**config.mk**
```make
export PLATFORM = asap7
export DESIGN_NAME = window_buffer
export DESIGN_NICKNAME = d
export VERILOG_FILES = /design/src/rtl/window_buffer.sv
export SDC_FILE = /design/constraint.sdc
export NUM_CORES = 1
export LEC_CHECK = 0
export BUFFER_PORTS_ARGS = -buffer_cell BUFx3_ASAP7_75t_R
export CAP_MARGIN = 20
export CORE_UTILIZATION = 41
export CORNER = BC
export CTS_CLUSTER_DIAMETER = 5
export DETAILED_ROUTE_END_ITERATION = 8
export PLACE_DENSITY = 0.71
export SLEW_MARGIN = 20
export SYNTH_ARGS = -nofsm -noshare
export SYNTH_HDL_FRONTEND = slang
export SYNTH_SLANG_ARGS = --single-unit
```
**constraint.sdc**
```tcl
# times in ps, capacitances in fF
create_clock -name clk -period 330 [get_ports clk]
set_input_delay 16.5 -clock clk [delete_from_list [all_inputs] [get_ports clk]]
set_output_delay 16.5 -clock clk [all_outputs]
set_load 10 [all_outputs]
```
**src/rtl/window_buffer.sv**
```systemverilog
// window_buffer: streaming WIN_H x WIN_W neighbourhood generator over a raster pixel stream
//   clk, rst              rising-edge clock, synchronous active-high reset
//   data_i                pixel, channel n at [n*COLORDEPTH +: COLORDEPTH]
//   dv_i, hs_i, vs_i      data valid, hsync, vsync (rising vs_i = frame start)
//   dv_o, hs_o, vs_o      syncs delayed by 2 cycles, aligned with win_o
//   win_o                 element [r][c] at ((r*WIN_W)+c)*PW, r=0 newest line, c=0 newest pixel
//   win_valid_o           every window element is a real pixel of the current frame
//   Optional: WINBUF_BORDER_REPLICATE_EN replicates the oldest valid line into rows
//   not yet filled this frame; otherwise those rows read as 0.
module window_buffer #(
  parameter int COLORDEPTH  = 11,
  parameter int CHANNELS    = 1,
  parameter int SCREENWIDTH = 25,
  parameter int WIN_H       = 5,
  parameter int WIN_W       = 3
) (
  input  logic                                          clk,
  input  logic                                          rst,
  input  logic [CHANNELS*COLORDEPTH-1:0]                data_i,
  input  logic                                          dv_i,
  input  logic                                          hs_i,
  input  logic                                          vs_i,
  output logic                                          dv_o,
  output logic                                          hs_o,
  output logic                                          vs_o,
  output logic [WIN_H*WIN_W*CHANNELS*COLORDEPTH-1:0]    win_o,
  output logic                                          win_valid_o
);
  localparam int PW = CHANNELS * COLORDEPTH;
  localparam int RW = WIN_W * PW;
  localparam int AW = SCREENWIDTH > 1 ? $clog2(SCREENWIDTH) : 1;
  localparam int LW = $clog2(WIN_H);
  logic [AW-1:0] col_cnt, a1;
  logic [LW-1:0] line_cnt, lc2;
  logic [PW-1:0] d1;
  logic v1, hs1, vs1, armed, vs_rise, dv_fall;
  logic [WIN_H*PW-1:0] col;
  logic [WIN_H*RW-1:0] win_q, win_d;
  assign vs_rise = vs_i & ~vs1;
  assign dv_fall = ~dv_i & v1;
  // armed keeps win_valid_o low after reset until a real frame start is seen
  always_ff @(posedge clk) begin
    if (rst) begin
      col_cnt     <= '0;
      line_cnt    <= '0;
      armed       <= 1'b0;
      v1          <= 1'b0;
      hs1         <= 1'b0;
      vs1         <= 1'b0;
      d1          <= '0;
      a1          <= '0;
      dv_o        <= 1'b0;
      hs_o        <= 1'b0;
      vs_o        <= 1'b0;
      win_q       <= '0;
      lc2         <= '0;
      win_valid_o <= 1'b0;
    end else begin
      col_cnt     <= !dv_i ? '0 : col_cnt == AW'(SCREENWIDTH - 1) ? '0 : col_cnt + 1'b1;
      line_cnt    <= vs_rise ? '0 : (dv_fall && line_cnt != LW'(WIN_H - 1)) ? line_cnt + 1'b1 : line_cnt;
      armed       <= armed | vs_rise;
      v1          <= dv_i;
      hs1         <= hs_i;
      vs1         <= vs_i;
      d1          <= data_i;
      a1          <= col_cnt;
      dv_o        <= v1;
      hs_o        <= hs1;
      vs_o        <= vs1;
      win_valid_o <= v1 && armed && line_cnt == LW'(WIN_H - 1) && int'(a1) >= WIN_W - 1;
      if (v1) begin
        win_q <= win_d;
        lc2   <= line_cnt;
      end
    end
  end
  assign col[PW-1:0] = d1;
  // line k holds the line k rows back; each write pushes the column one line further down
  for (genvar k = 1; k < WIN_H; k++) begin : g_line
    logic [PW-1:0] mem [SCREENWIDTH];
    logic [PW-1:0] rd;
    always_ff @(posedge clk) begin
      rd <= mem[col_cnt];
      if (v1) mem[a1] <= col[(k-1)*PW +: PW];
    end
    assign col[k*PW +: PW] = rd;
  end
  // each row shifts one column older; the fresh column vector enters at column 0
  always_comb begin
    win_d = '0;
    for (int r = 0; r < WIN_H; r++)
      win_d[r*RW +: RW] = RW'({win_q[r*RW +: RW], col[r*PW +: PW]});
  end
  always_comb begin
    win_o = '0;
    for (int r = 0; r < WIN_H; r++)
`ifdef WINBUF_BORDER_REPLICATE_EN
      win_o[r*RW +: RW] = win_q[(r > int'(lc2) ? int'(lc2) : r)*RW +: RW];
`else
      win_o[r*RW +: RW] = r > int'(lc2) ? '0 : win_q[r*RW +: RW];
`endif
  end
endmodule

```
==> impl_results.md, run 1 <==
- Status: completed
- Pre-Repair DR Iteration Count: 5
- Worst EP required: 414 ps
- Synth Warn #: 1
- Root Buffer: BUFx16f
- CTS H-tree lvls: 4
- CP Class: reg2reg
- Routed Wire Length: 24.7 mm
- Clock Skew: 16.0 ps
- CP max FO: 109
- Post-synthesis sequential area ratio: 0.433
- Reg clk slew, reported paths: 11 ps
- RSZ-0062 raised after global routing: no
- Grt ovf: 0
- Post-synth ARST share: 0
- Fill count: 9652
- Die height: 49.0 µm
- Delay-heaviest family, CP: compound AO/OA/AOI/OAI gates
- Via count: 64.7k
- Hold_ws: 13.3 ps
- Slew HR: 0.289
- Crit-path cells: BUFx24 -> OA211x2 -> OR4x1 -> AO32x1 -> OA22x2
- Synth Instances: 6797
- Tcrit/Tclk final: 0.982
- Top cells by area, synth: DFFHQNx1 43%, AOI21x1 11%, OA211x2 6.3%
- Global-route wire length before repair: 35.4 mm
- Syn Std Cell Area: 906 µm²
- Cts bufs inserted: 161
- TritonCTS Sinks: 1344
- GR Util All Layers: 0.120
- Tmin final: 324 ps
- CP Capture Type: register
- Synth area leader: DFFHQNx1
- Syn nets: 6813
- Mean area per synthesized cell: 0.133 µm²
- Largest stage delay, worst path: 77 ps
- RePlAce Congestion: 0.580
- Fmax: 3090 MHz
- Hold Crit Class: in2reg
- Pwr dens: 19300 nW/µm²
- Slew @ Worst Pin: 228 ps
- Core area: 2190 µm²
- MaxCap Viol Count: 0
- Prevailing post-synth register cell: DFFHQNx1
- Final hold viol count: 0
- Area grow syn2layout: 11.9%
- Worst VDD drop: 0.00816 V
- Pleak: 744 nW
- Vias in the first global route: 56.1k
- CP max-delay cell: DFFHQNx3
- CTS tree: done
- Skew-Pair Late Insertion Delay: 99 ps
- Row Count: 173
- Detail Route Antenna Nets: 0
- Final Slew Violations: 0
- Crit path DAT: 408 ps
- Sequential Area: 392 µm²
- Vias per cell: 8.87
- Synth cell types: 35
- Synthesized flop and latch total: 1344
- Drt drc: 0
- Final setup vio count: 0
- Largest net degree at the start of global routing: 110
- Initial core utilization: 0.413
- Buf/Inv on CP: 1
- Bufs on Longest Clock Path: 3
- Die ar.: 2400 µm²
- Post-DP HPWL: 14.7 mm
- Setup repair bufs after CTS: 0
- Routed WL per cell: 3.38 µm
- Final antenna diode count: 0
- Final setup TNS: 0 ps
- Share of the synthesized area in the top cell type: 0.433
- Layout cell share with drive strength beyond 1: 0.330
- IO buf count: 184
- Startpoint Class: register
- First-iteration detailed-routing DRC count: 1672
- Fin nets: 6734
- Ports: 185
- Die width: 49.0 µm
- Area of the multi-input gates: 438 µm²
[sequential cells by signal, summed over array words and instances, names as in the netlist]
register	count
g_line.mem	1100
win_q	165
g_line.rd	44
d1	11
a1	5
col_cnt	5
lc2	3
line_cnt	3
armed	1
dv_o	1
hs1	1
hs_o	1
v1	1
vs1	1
vs_o	1
win_valid_o	1
[worst register-to-register path: stages, from the launching register on]
cell and delay, ps:
DFFHQNx3 77, BUFx24 40, OA211x2 130, OR4x1 27, AO32x1 24, OA22x2 18
[worst paths after layout]
path | cells past startpoint | to | slack (ps) | from
hold reg to reg | 1 | hs_o | 34 | hs1
setup reg to reg | 5 | g_line[1].rd[8] | 6 | col_cnt[0]
setup / recovery | 5 | g_line[1].rd[8] | 6 | col_cnt[0]
hold / removal | 9 | d1[9] | 13 | data_i[9]
[per-stage QoR]
stage / worst slack, ps / utilization / std cells / total power, W / cell area (µm²)
after floorplan: 123 / - / 6797 / 0.00823 / 906
after global placement: 46.6 / 0.413 / 6877 / 0.00842 / 905
after detailed placement: 48.7 / 0.413 / 6878 / 0.00843 / 905
after CTS: 15.6 / 0.462 / 7288 / 0.0195 / 1010
after global routing: 14.7 / 0.462 / 7289 / 0.0198 / 1010
final: 5.92 / 0.462 / 7289 / 0.0195 / 1010
[power breakdown]
part | switching [W] | internal, W | leakage [nW]
Clock | 0.00343 | 0.00779 | 94.9
Combinational | 0.000758 | 0.000601 | 466
Sequential | 0.000397 | 0.00654 | 183
Total | 0.00459 | 0.0149 | 744
[layout make-up]
| class | instances | share of cell area |
|---|---|---|
| flip-flops and latches | 1344 | 0.387 |
| clock buffers | 210 | 0.0811 |
| inverters | 456 | 0.0199 |
| clock inverters | 91 | 0.0177 |
| well taps | 433 | 0.0125 |
| multi-input cells | 4236 | 0.432 |
| repair buffers | 519 | 0.0497 |
[layout by cell type (no fill, tap or decap), types with 9 or more instances in the layout]
cell type     count
AO31x2           19
OA31x2           18
AO32x1           26
BUFx3           319
BUFx2           122
CKINVDCx5p33     12
INVx8            12
NAND2x1         607
AND3x1          637
OA211x2         490
OR3x1           131
NOR2x1          182
OA222x2           9
AO211x2          10
INVx6            13
AO222x2          15
AOI221x1         27
AOI21x1         892
BUFx6f           86
OR2x2           152
OAI21x1         102
OAI22x1          13
BUFx24          180
OR4x1            26
INVx3            25
NAND2x2          16
INVx1           449
BUFx12           11
INVx5            14
DFFHQNx1       1339
AO21x1          108
OA21x2          234
OA22x2           44
AND4x1           19
AND2x2          407
AO221x1          31
[cell usage after synthesis, types with 19 or more instances]
library cell and count:
OA211x2 490, AO221x1 31, AND3x1 645, AO32x1 26
OR3x1 131, BUFx3 57, AND4x1 19, AO31x2 19
OR2x2 152, AO21x1 108, NOR2x1 186, OAI21x1 102
NAND2x1 620, OR4x1 27, OA22x2 44, AND2x2 407
BUFx2 688, OA21x2 234, AOI221x1 27, AOI21x1 892
DFFHQNx1 1344, INVx1 453
[routing by layer]
layer	routed length, µm	vias to the layer above	part of all wire	GRT usage
M1	-	22900	-	-
M2	8730	36100	0.35	0.292
M3	11800	5241	0.48	0.241
M4	3600	464	0.15	0.0321
M5	541	12	0.022	0.0199
M6	25	0	0.0010	0
M7	0	-	0	0
[logic make-up (layout without fill, tap and decap cells)]
group	count (synthesis)	count (layout)	synth area share
compound gates	2043	2043	0.269
xor+xnor	3	3	0.000531
buf+inv	1217	1276	0.0857
flops	1344	1344	0.433
simple gates	2190	2190	0.212
[repair_timing]
action | CTS | global route
setup endpoints to repair | 0 | 0
hold buffers | 109 | 0
resized for setup | 0 | 0
endpoints found under the hold margin | 48 | 0
Power figures use the tool's default switching activity.
==> inputs of run 2 (changes only) <==
--- a/config.mk
+++ b/config.mk
@@ -7,11 +7,11 @@
 export LEC_CHECK = 0
 export BUFFER_PORTS_ARGS = -buffer_cell BUFx3_ASAP7_75t_R
 export CAP_MARGIN = 20
-export CORE_UTILIZATION = 41
+export CORE_UTILIZATION = 61
 export CORNER = BC
 export CTS_CLUSTER_DIAMETER = 5
 export DETAILED_ROUTE_END_ITERATION = 8
-export PLACE_DENSITY = 0.71
+export PLACE_DENSITY = 0.92
 export SLEW_MARGIN = 20
 export SYNTH_ARGS = -nofsm -noshare
 export SYNTH_HDL_FRONTEND = slang
==> impl_results.md, run 2 (synthesis gave the netlist of run 1 again) <==
- Via count: 64.9k
- MaxCap Viol Count: 0
- Grt ovf: 0
- Root Buffer: BUFx8
- Startpoint Class: register
- Vias per cell: 9.11
- Worst R2R Path Depth: 5
- Commonest non-fill, non-tap cell in the layout: DFFHQNx1
- Reg with most FFs: g_line.mem
- Tcrit/Tclk final: 0.904
- Most frequent cells in the layout: 1339 x DFFHQNx1, 892 x AOI21x1, 637 x AND3x1, 607 x NAND2x1, 490 x OA211x2
- R2R Setup Slk: 32 ps
- Fill count: 5755
- Biggest regs: g_line.mem: 1100 flops, win_q: 165 flops, g_line.rd: 44 flops
- Hold_ws: 8.08 ps
- Largest stage delay, worst path: 62 ps
- CP max FO: 35
- CP Class: reg2reg
- Final Instance Area: 973 µm²
- Post-DP Area: 900 µm²
- CTS tree: done
- Fmax: 3350 MHz
- Crit-path cells: INVx3 -> AND3x4 -> NAND2x2 -> BUFx3 -> AOI21x1
- Bufs on Longest Clock Path: 3
- Pwr dens: 16600 nW/µm²
- Crit path DAT: 374 ps
- GR Util All Layers: 0.162
- Initial core utilization: 0.614
- Skew-Pair Late Insertion Delay: 95 ps
- Max FFs per register: 1100
- Global-route wire length before repair: 33.7 mm
- RePlAce Congestion: 0.609
- IO buf count: 184
- RSZ-0062 raised after global routing: no
- Tmin final: 298 ps
- Final hold viol count: 0
- Area grow syn2layout: 7.43%
- Post-cts sizing count: 0
- Min setup slack post-route: 31.6 ps
- Placed cell count: 6775
- Die width: 40.5 µm
- CTS H-tree lvls: 4
- Setup repair bufs after CTS: 0
- Worst EP required: 406 ps
- Largest net degree at the start of global routing: 123
- RR Endpoint: g_line[3].mem[2][7]
- Detail Route Antenna Nets: 0
- Final antenna diode count: 0
- Layout cell share with drive strength beyond 1: 0.321
- Status: completed
- First-iteration detailed-routing DRC count: 1953
- Core area: 1480 µm²
- Worst reg2reg path startpoint: v1
- Pre-Repair DR Iteration Count: 5
- Die ar.: 1640 µm²
- Reg clk slew, reported paths: 13 ps
- Fin nets: 6678
- Final setup TNS: 0 ps
- Worst VDD drop: 0.00816 V
- Final Slew Violations: 0
- Slew @ Worst Pin: 280 ps
- Pleak: 705 nW
- Hold Buf Count CTS: 102
- Row Count: 142
- Clock Skew: 11.2 ps
- TritonCTS Sinks: 1344
- Hold Crit Class: in2reg
- Slew HR: 0.125
- CP max-delay cell: NAND2x2
- Final setup vio count: 0
- Post-DP HPWL: 13.8 mm
- Final Instance Count excl. Fillers: 7125
- Hold wc startpoint: rst
- Routed WL per cell: 3.23 µm
- Die height: 40.5 µm
- Routed Wire Length: 23.0 mm
- CP Capture Type: register
- Ports: 185
- Post-place setup slack: 49.6 ps
- Cts bufs inserted: 137
- Drt drc: 0
- Hold endpoint: hs_o
- Hold depth: 7
- Vias in the first global route: 57.7k
run 2: cell types whose count changed in the layout (fill, tap and decap cells not counted), sizes merged:
| cell | previous run | this run |
|---|---|---|
| CKINVDC | 32 | 19 |
| INV | 515 | 497 |
| BUF | 729 | 673 |
run 2: worst max-delay path: cells and delay by family, from the launching register on:
kind	cells	cell delay [ps]
compound gates	1	11
simple gates	2	112
flops	1	58
buf+inv	2	67
run 2: worst max-delay path by stage:
stage	from	end	slack (ps)	cells after the start
after floorplan	col_cnt[1]	g_line[1].rd[2]	123	7
after global placement	col_cnt[0]	g_line[3].rd[9]	50	6
after detailed placement	v1	g_line[2].mem[2][9]	50	5
after CTS	lc2[1]	win_o[101]	38	3
after global routing	lc2[1]	win_o[101]	28	3
final	v1	g_line[3].mem[2][7]	32	5
run 2: report_power, final:
part	internal (W)	total, W	switching, W	leakage, nW
Sequential	0.00655	0.00701	0.000459	183
Combinational	0.000596	0.00132	0.000720	461
Clock	0.00483	0.00782	0.00299	60.9
Total	0.0120	0.0161	0.00417	705
run 2: layer usage:
layer,vias to the layer above,wire length (µm),GRT usage
M6,10,38,0.000824
M5,31,746,0.0366
M2,34600,6740,0.361
M1,22800,-,-
M4,665,4170,0.0542
M3,6842,11300,0.338
M7,-,23,0.00124
run 2: area by class of cell:
| cell class | count | area (µm²) | area share |
|---|---|---|---|
| clock inverters | 60 | 10.8 | 0.0111 |
| multi-input cells | 4236 | 438 | 0.450 |
| repair buffers | 487 | 46.9 | 0.0482 |
| clock buffers | 186 | 54.7 | 0.0562 |
| inverters | 456 | 20.1 | 0.0207 |
| flip-flops and latches | 1344 | 392 | 0.403 |
| well taps | 356 | 10.4 | 0.0107 |
run 2: through the flow:
stage	power [W]	util
final	0.0161	0.659
after global routing	0.0163	0.659
after CTS	0.0161	0.659
after detailed placement	0.00843	0.609
after global placement	0.00841	0.609
after floorplan	0.00823	-
==> inputs of run 3 (changes only) <==
--- a/config.mk
+++ b/config.mk
@@ -7,12 +7,13 @@
 export LEC_CHECK = 0
 export BUFFER_PORTS_ARGS = -buffer_cell BUFx3_ASAP7_75t_R
 export CAP_MARGIN = 20
-export CORE_UTILIZATION = 61
+export CORE_UTILIZATION = 55
 export CORNER = BC
 export CTS_CLUSTER_DIAMETER = 5
 export DETAILED_ROUTE_END_ITERATION = 8
-export PLACE_DENSITY = 0.92
+export PLACE_DENSITY = 0.86
 export SLEW_MARGIN = 20
 export SYNTH_ARGS = -nofsm -noshare
 export SYNTH_HDL_FRONTEND = slang
 export SYNTH_SLANG_ARGS = --single-unit
+export TNS_END_PERCENT = 100
==> impl_results.md, run 3 (synthesis gave the netlist of run 1 again) <==
- RSZ-0062 raised after global routing: no
- Layout cell share with drive strength beyond 1: 0.326
- Final setup vio count: 0
- CP max FO: 47
- Cts bufs inserted: 150
- Placed cell count: 6807
- Setup repair bufs after CTS: 0
- Skew-Pair Late Insertion Delay: 98 ps
- CP max-delay cell: DFFHQNx3
- CP Capture Type: register
- MaxCap Viol Count: 0
- Worst VDD drop: 0.00628 V
- Tcrit/Tclk final: 0.923
- Vias per cell: 8.96
- R2R Setup Slk: 25 ps
- Final setup TNS: 0 ps
- Fmax: 3280 MHz
- Final Instance Area: 985 µm²
- Fill count: 6882
- Via count: 64.4k
- Post-DP Area: 901 µm²
- Post-DP HPWL: 13.9 mm
- Routed WL per cell: 3.23 µm
- Area grow syn2layout: 8.70%
- Largest stage delay, worst path: 64 ps
- Routed Wire Length: 23.2 mm
- Combinational power share: 0.079
- Final antenna diode count: 0
- Row Count: 150
- Failing checks: slew limit
- Global-route wire length before repair: 33.9 mm
- WL M4: 4.02 mm
- Startpoint Class: register
- Final Instance Count excl. Fillers: 7191
- Post-cts sizing count: 0
- CTS tree: done
- Slew @ Worst Pin: 346 ps
- Hold Crit Class: in2reg
- Hold endpoint: d1[9]
- Ports: 185
- Detail Route Antenna Nets: 0
- Die ar.: 1810 µm²
- Area of the multi-input gates: 438 µm²
- Most frequent cells in the layout: 1339 x DFFHQNx1, 892 x AOI21x1, 637 x AND3x1, 607 x NAND2x1, 490 x OA211x2
- Pleak: 713 nW
- Int Pwr: 0.0124 W
- Vias in the first global route: 57.4k
- Clock Skew: 13.1 ps
- RR Endpoint: g_line[3].rd[9]
- Fin nets: 6708
- Critical path depth: 6
- Max FFs per register: 1100
- Crit path DAT: 391 ps
- Initial core utilization: 0.552
- Buf/Inv on CP: 2
- Status: finished, violations left
- Largest net degree at the start of global routing: 140
- CP Class: reg2reg
- Reg clk slew, reported paths: 11 ps
- Commonest non-fill, non-tap cell in the layout: DFFHQNx1
- Biggest regs: g_line.mem: 1100 flops, win_q: 165 flops, g_line.rd: 44 flops
- Hold_ws: 13.9 ps
- Clock power share: 0.507
- Crit-path cells: INVx3 -> BUFx6f -> OA211x2 -> OR4x1 -> AO32x1 -> OA22x2
- Sequential Area: 392 µm²
- Slew HR: -0.0799
- Sequential power share: 0.414
- Worst EP required: 417 ps
- Root Buffer: BUFx8
- IO buf count: 184
- First-iteration detailed-routing DRC count: 1766
- WL M2: 7.11 mm
- CTS H-tree lvls: 4
- Switching Fraction: 0.262
- Pwr dens: 17100 nW/µm²
- Grt ovf: 0
- M3 Wirelength: 11.3 mm
- Bufs on Longest Clock Path: 3
- Hold Buf Count CTS: 109
- Drt drc: 0
- GR Util All Layers: 0.150
- Final hold viol count: 0
- Hold depth: 9
- Final Core Density: 0.600
- TritonCTS Sinks: 1344
- RePlAce Congestion: 0.590
- Tmin final: 305 ps
- Pre-Repair DR Iteration Count: 5
- Worst R2R Path Depth: 6
- Final Slew Violations: 58
- Delay-heaviest family, CP: compound AO/OA/AOI/OAI gates
- Core area: 1640 µm²
- Die height: 42.6 µm
- Switching pwr: 0.00442 W
- Worst reg2reg path startpoint: col_cnt[1]
- Die width: 42.6 µm
- Hold wc startpoint: data_i[9]
- Reg with most FFs: g_line.mem
## run 3: changes by cell type in the layout (fill, tap and decap cells not counted), sizes merged
cell / before / now
BUF: 673 / 691
CKINVDC: 19 / 32
INV: 497 / 512
## run 3: cell type report
type                    count  share of cell area
clock buffers             187              0.0594
clock inverters            88              0.0173
inverters                 456              0.0204
multi-input cells        4236               0.445
flip-flops and latches   1344               0.398
well taps                 376              0.0111
repair buffers            504              0.0485
## run 3: worst max-delay path by stage
stage / to / startpoint / slack (ps)
floorplan: g_line[1].rd[2] / col_cnt[1] / 123
global placement: g_line[3].rd[7] / col_cnt[1] / 53
detailed placement: g_line[4].mem[10][10] / v1 / 52
CTS: win_o[54] / lc2[2] / 26
global route: win_o[53] / lc2[2] / 19
finish: g_line[3].rd[9] / col_cnt[1] / 25
## run 3: power groups by stage
| stage | Sequential [W] | Combinational, W | Clock [W] |
|---|---|---|---|
| after floorplan | 0.00689 | 0.00134 | 0 |
| after global placement | 0.00714 | 0.00126 | 0 |
| after detailed placement | 0.00714 | 0.00127 | 0 |
| after CTS | 0.00697 | 0.00130 | 0.00852 |
| after global routing | 0.00698 | 0.00136 | 0.00874 |
| final | 0.00697 | 0.00133 | 0.00855 |
## run 3: tightest hold or removal path: cells and delay by family
kind                   cells  cell delay [ps]
and+or+nand+nor            1               13
buffers and inverters      8               93
## run 3: through the flow
step / power (W) / worst slack (ps)
floorplan: 0.00823 / 123
global placement: 0.00840 / 53.3
detailed placement: 0.00841 / 51.6
CTS: 0.0168 / 25.7
global route: 0.0171 / 19.1
finish: 0.0169 / 25.3
## run 3: layer usage
layer | share of wire | up-vias | track usage
M3 | 0.49 | 6056 | 0.311
M6 | 0.0010 | 0 | 0.000613
M7 | 0 | - | 0
M2 | 0.31 | 34900 | 0.337
M1 | - | 22800 | -
M4 | 0.17 | 637 | 0.0506
M5 | 0.031 | 17 | 0.0323
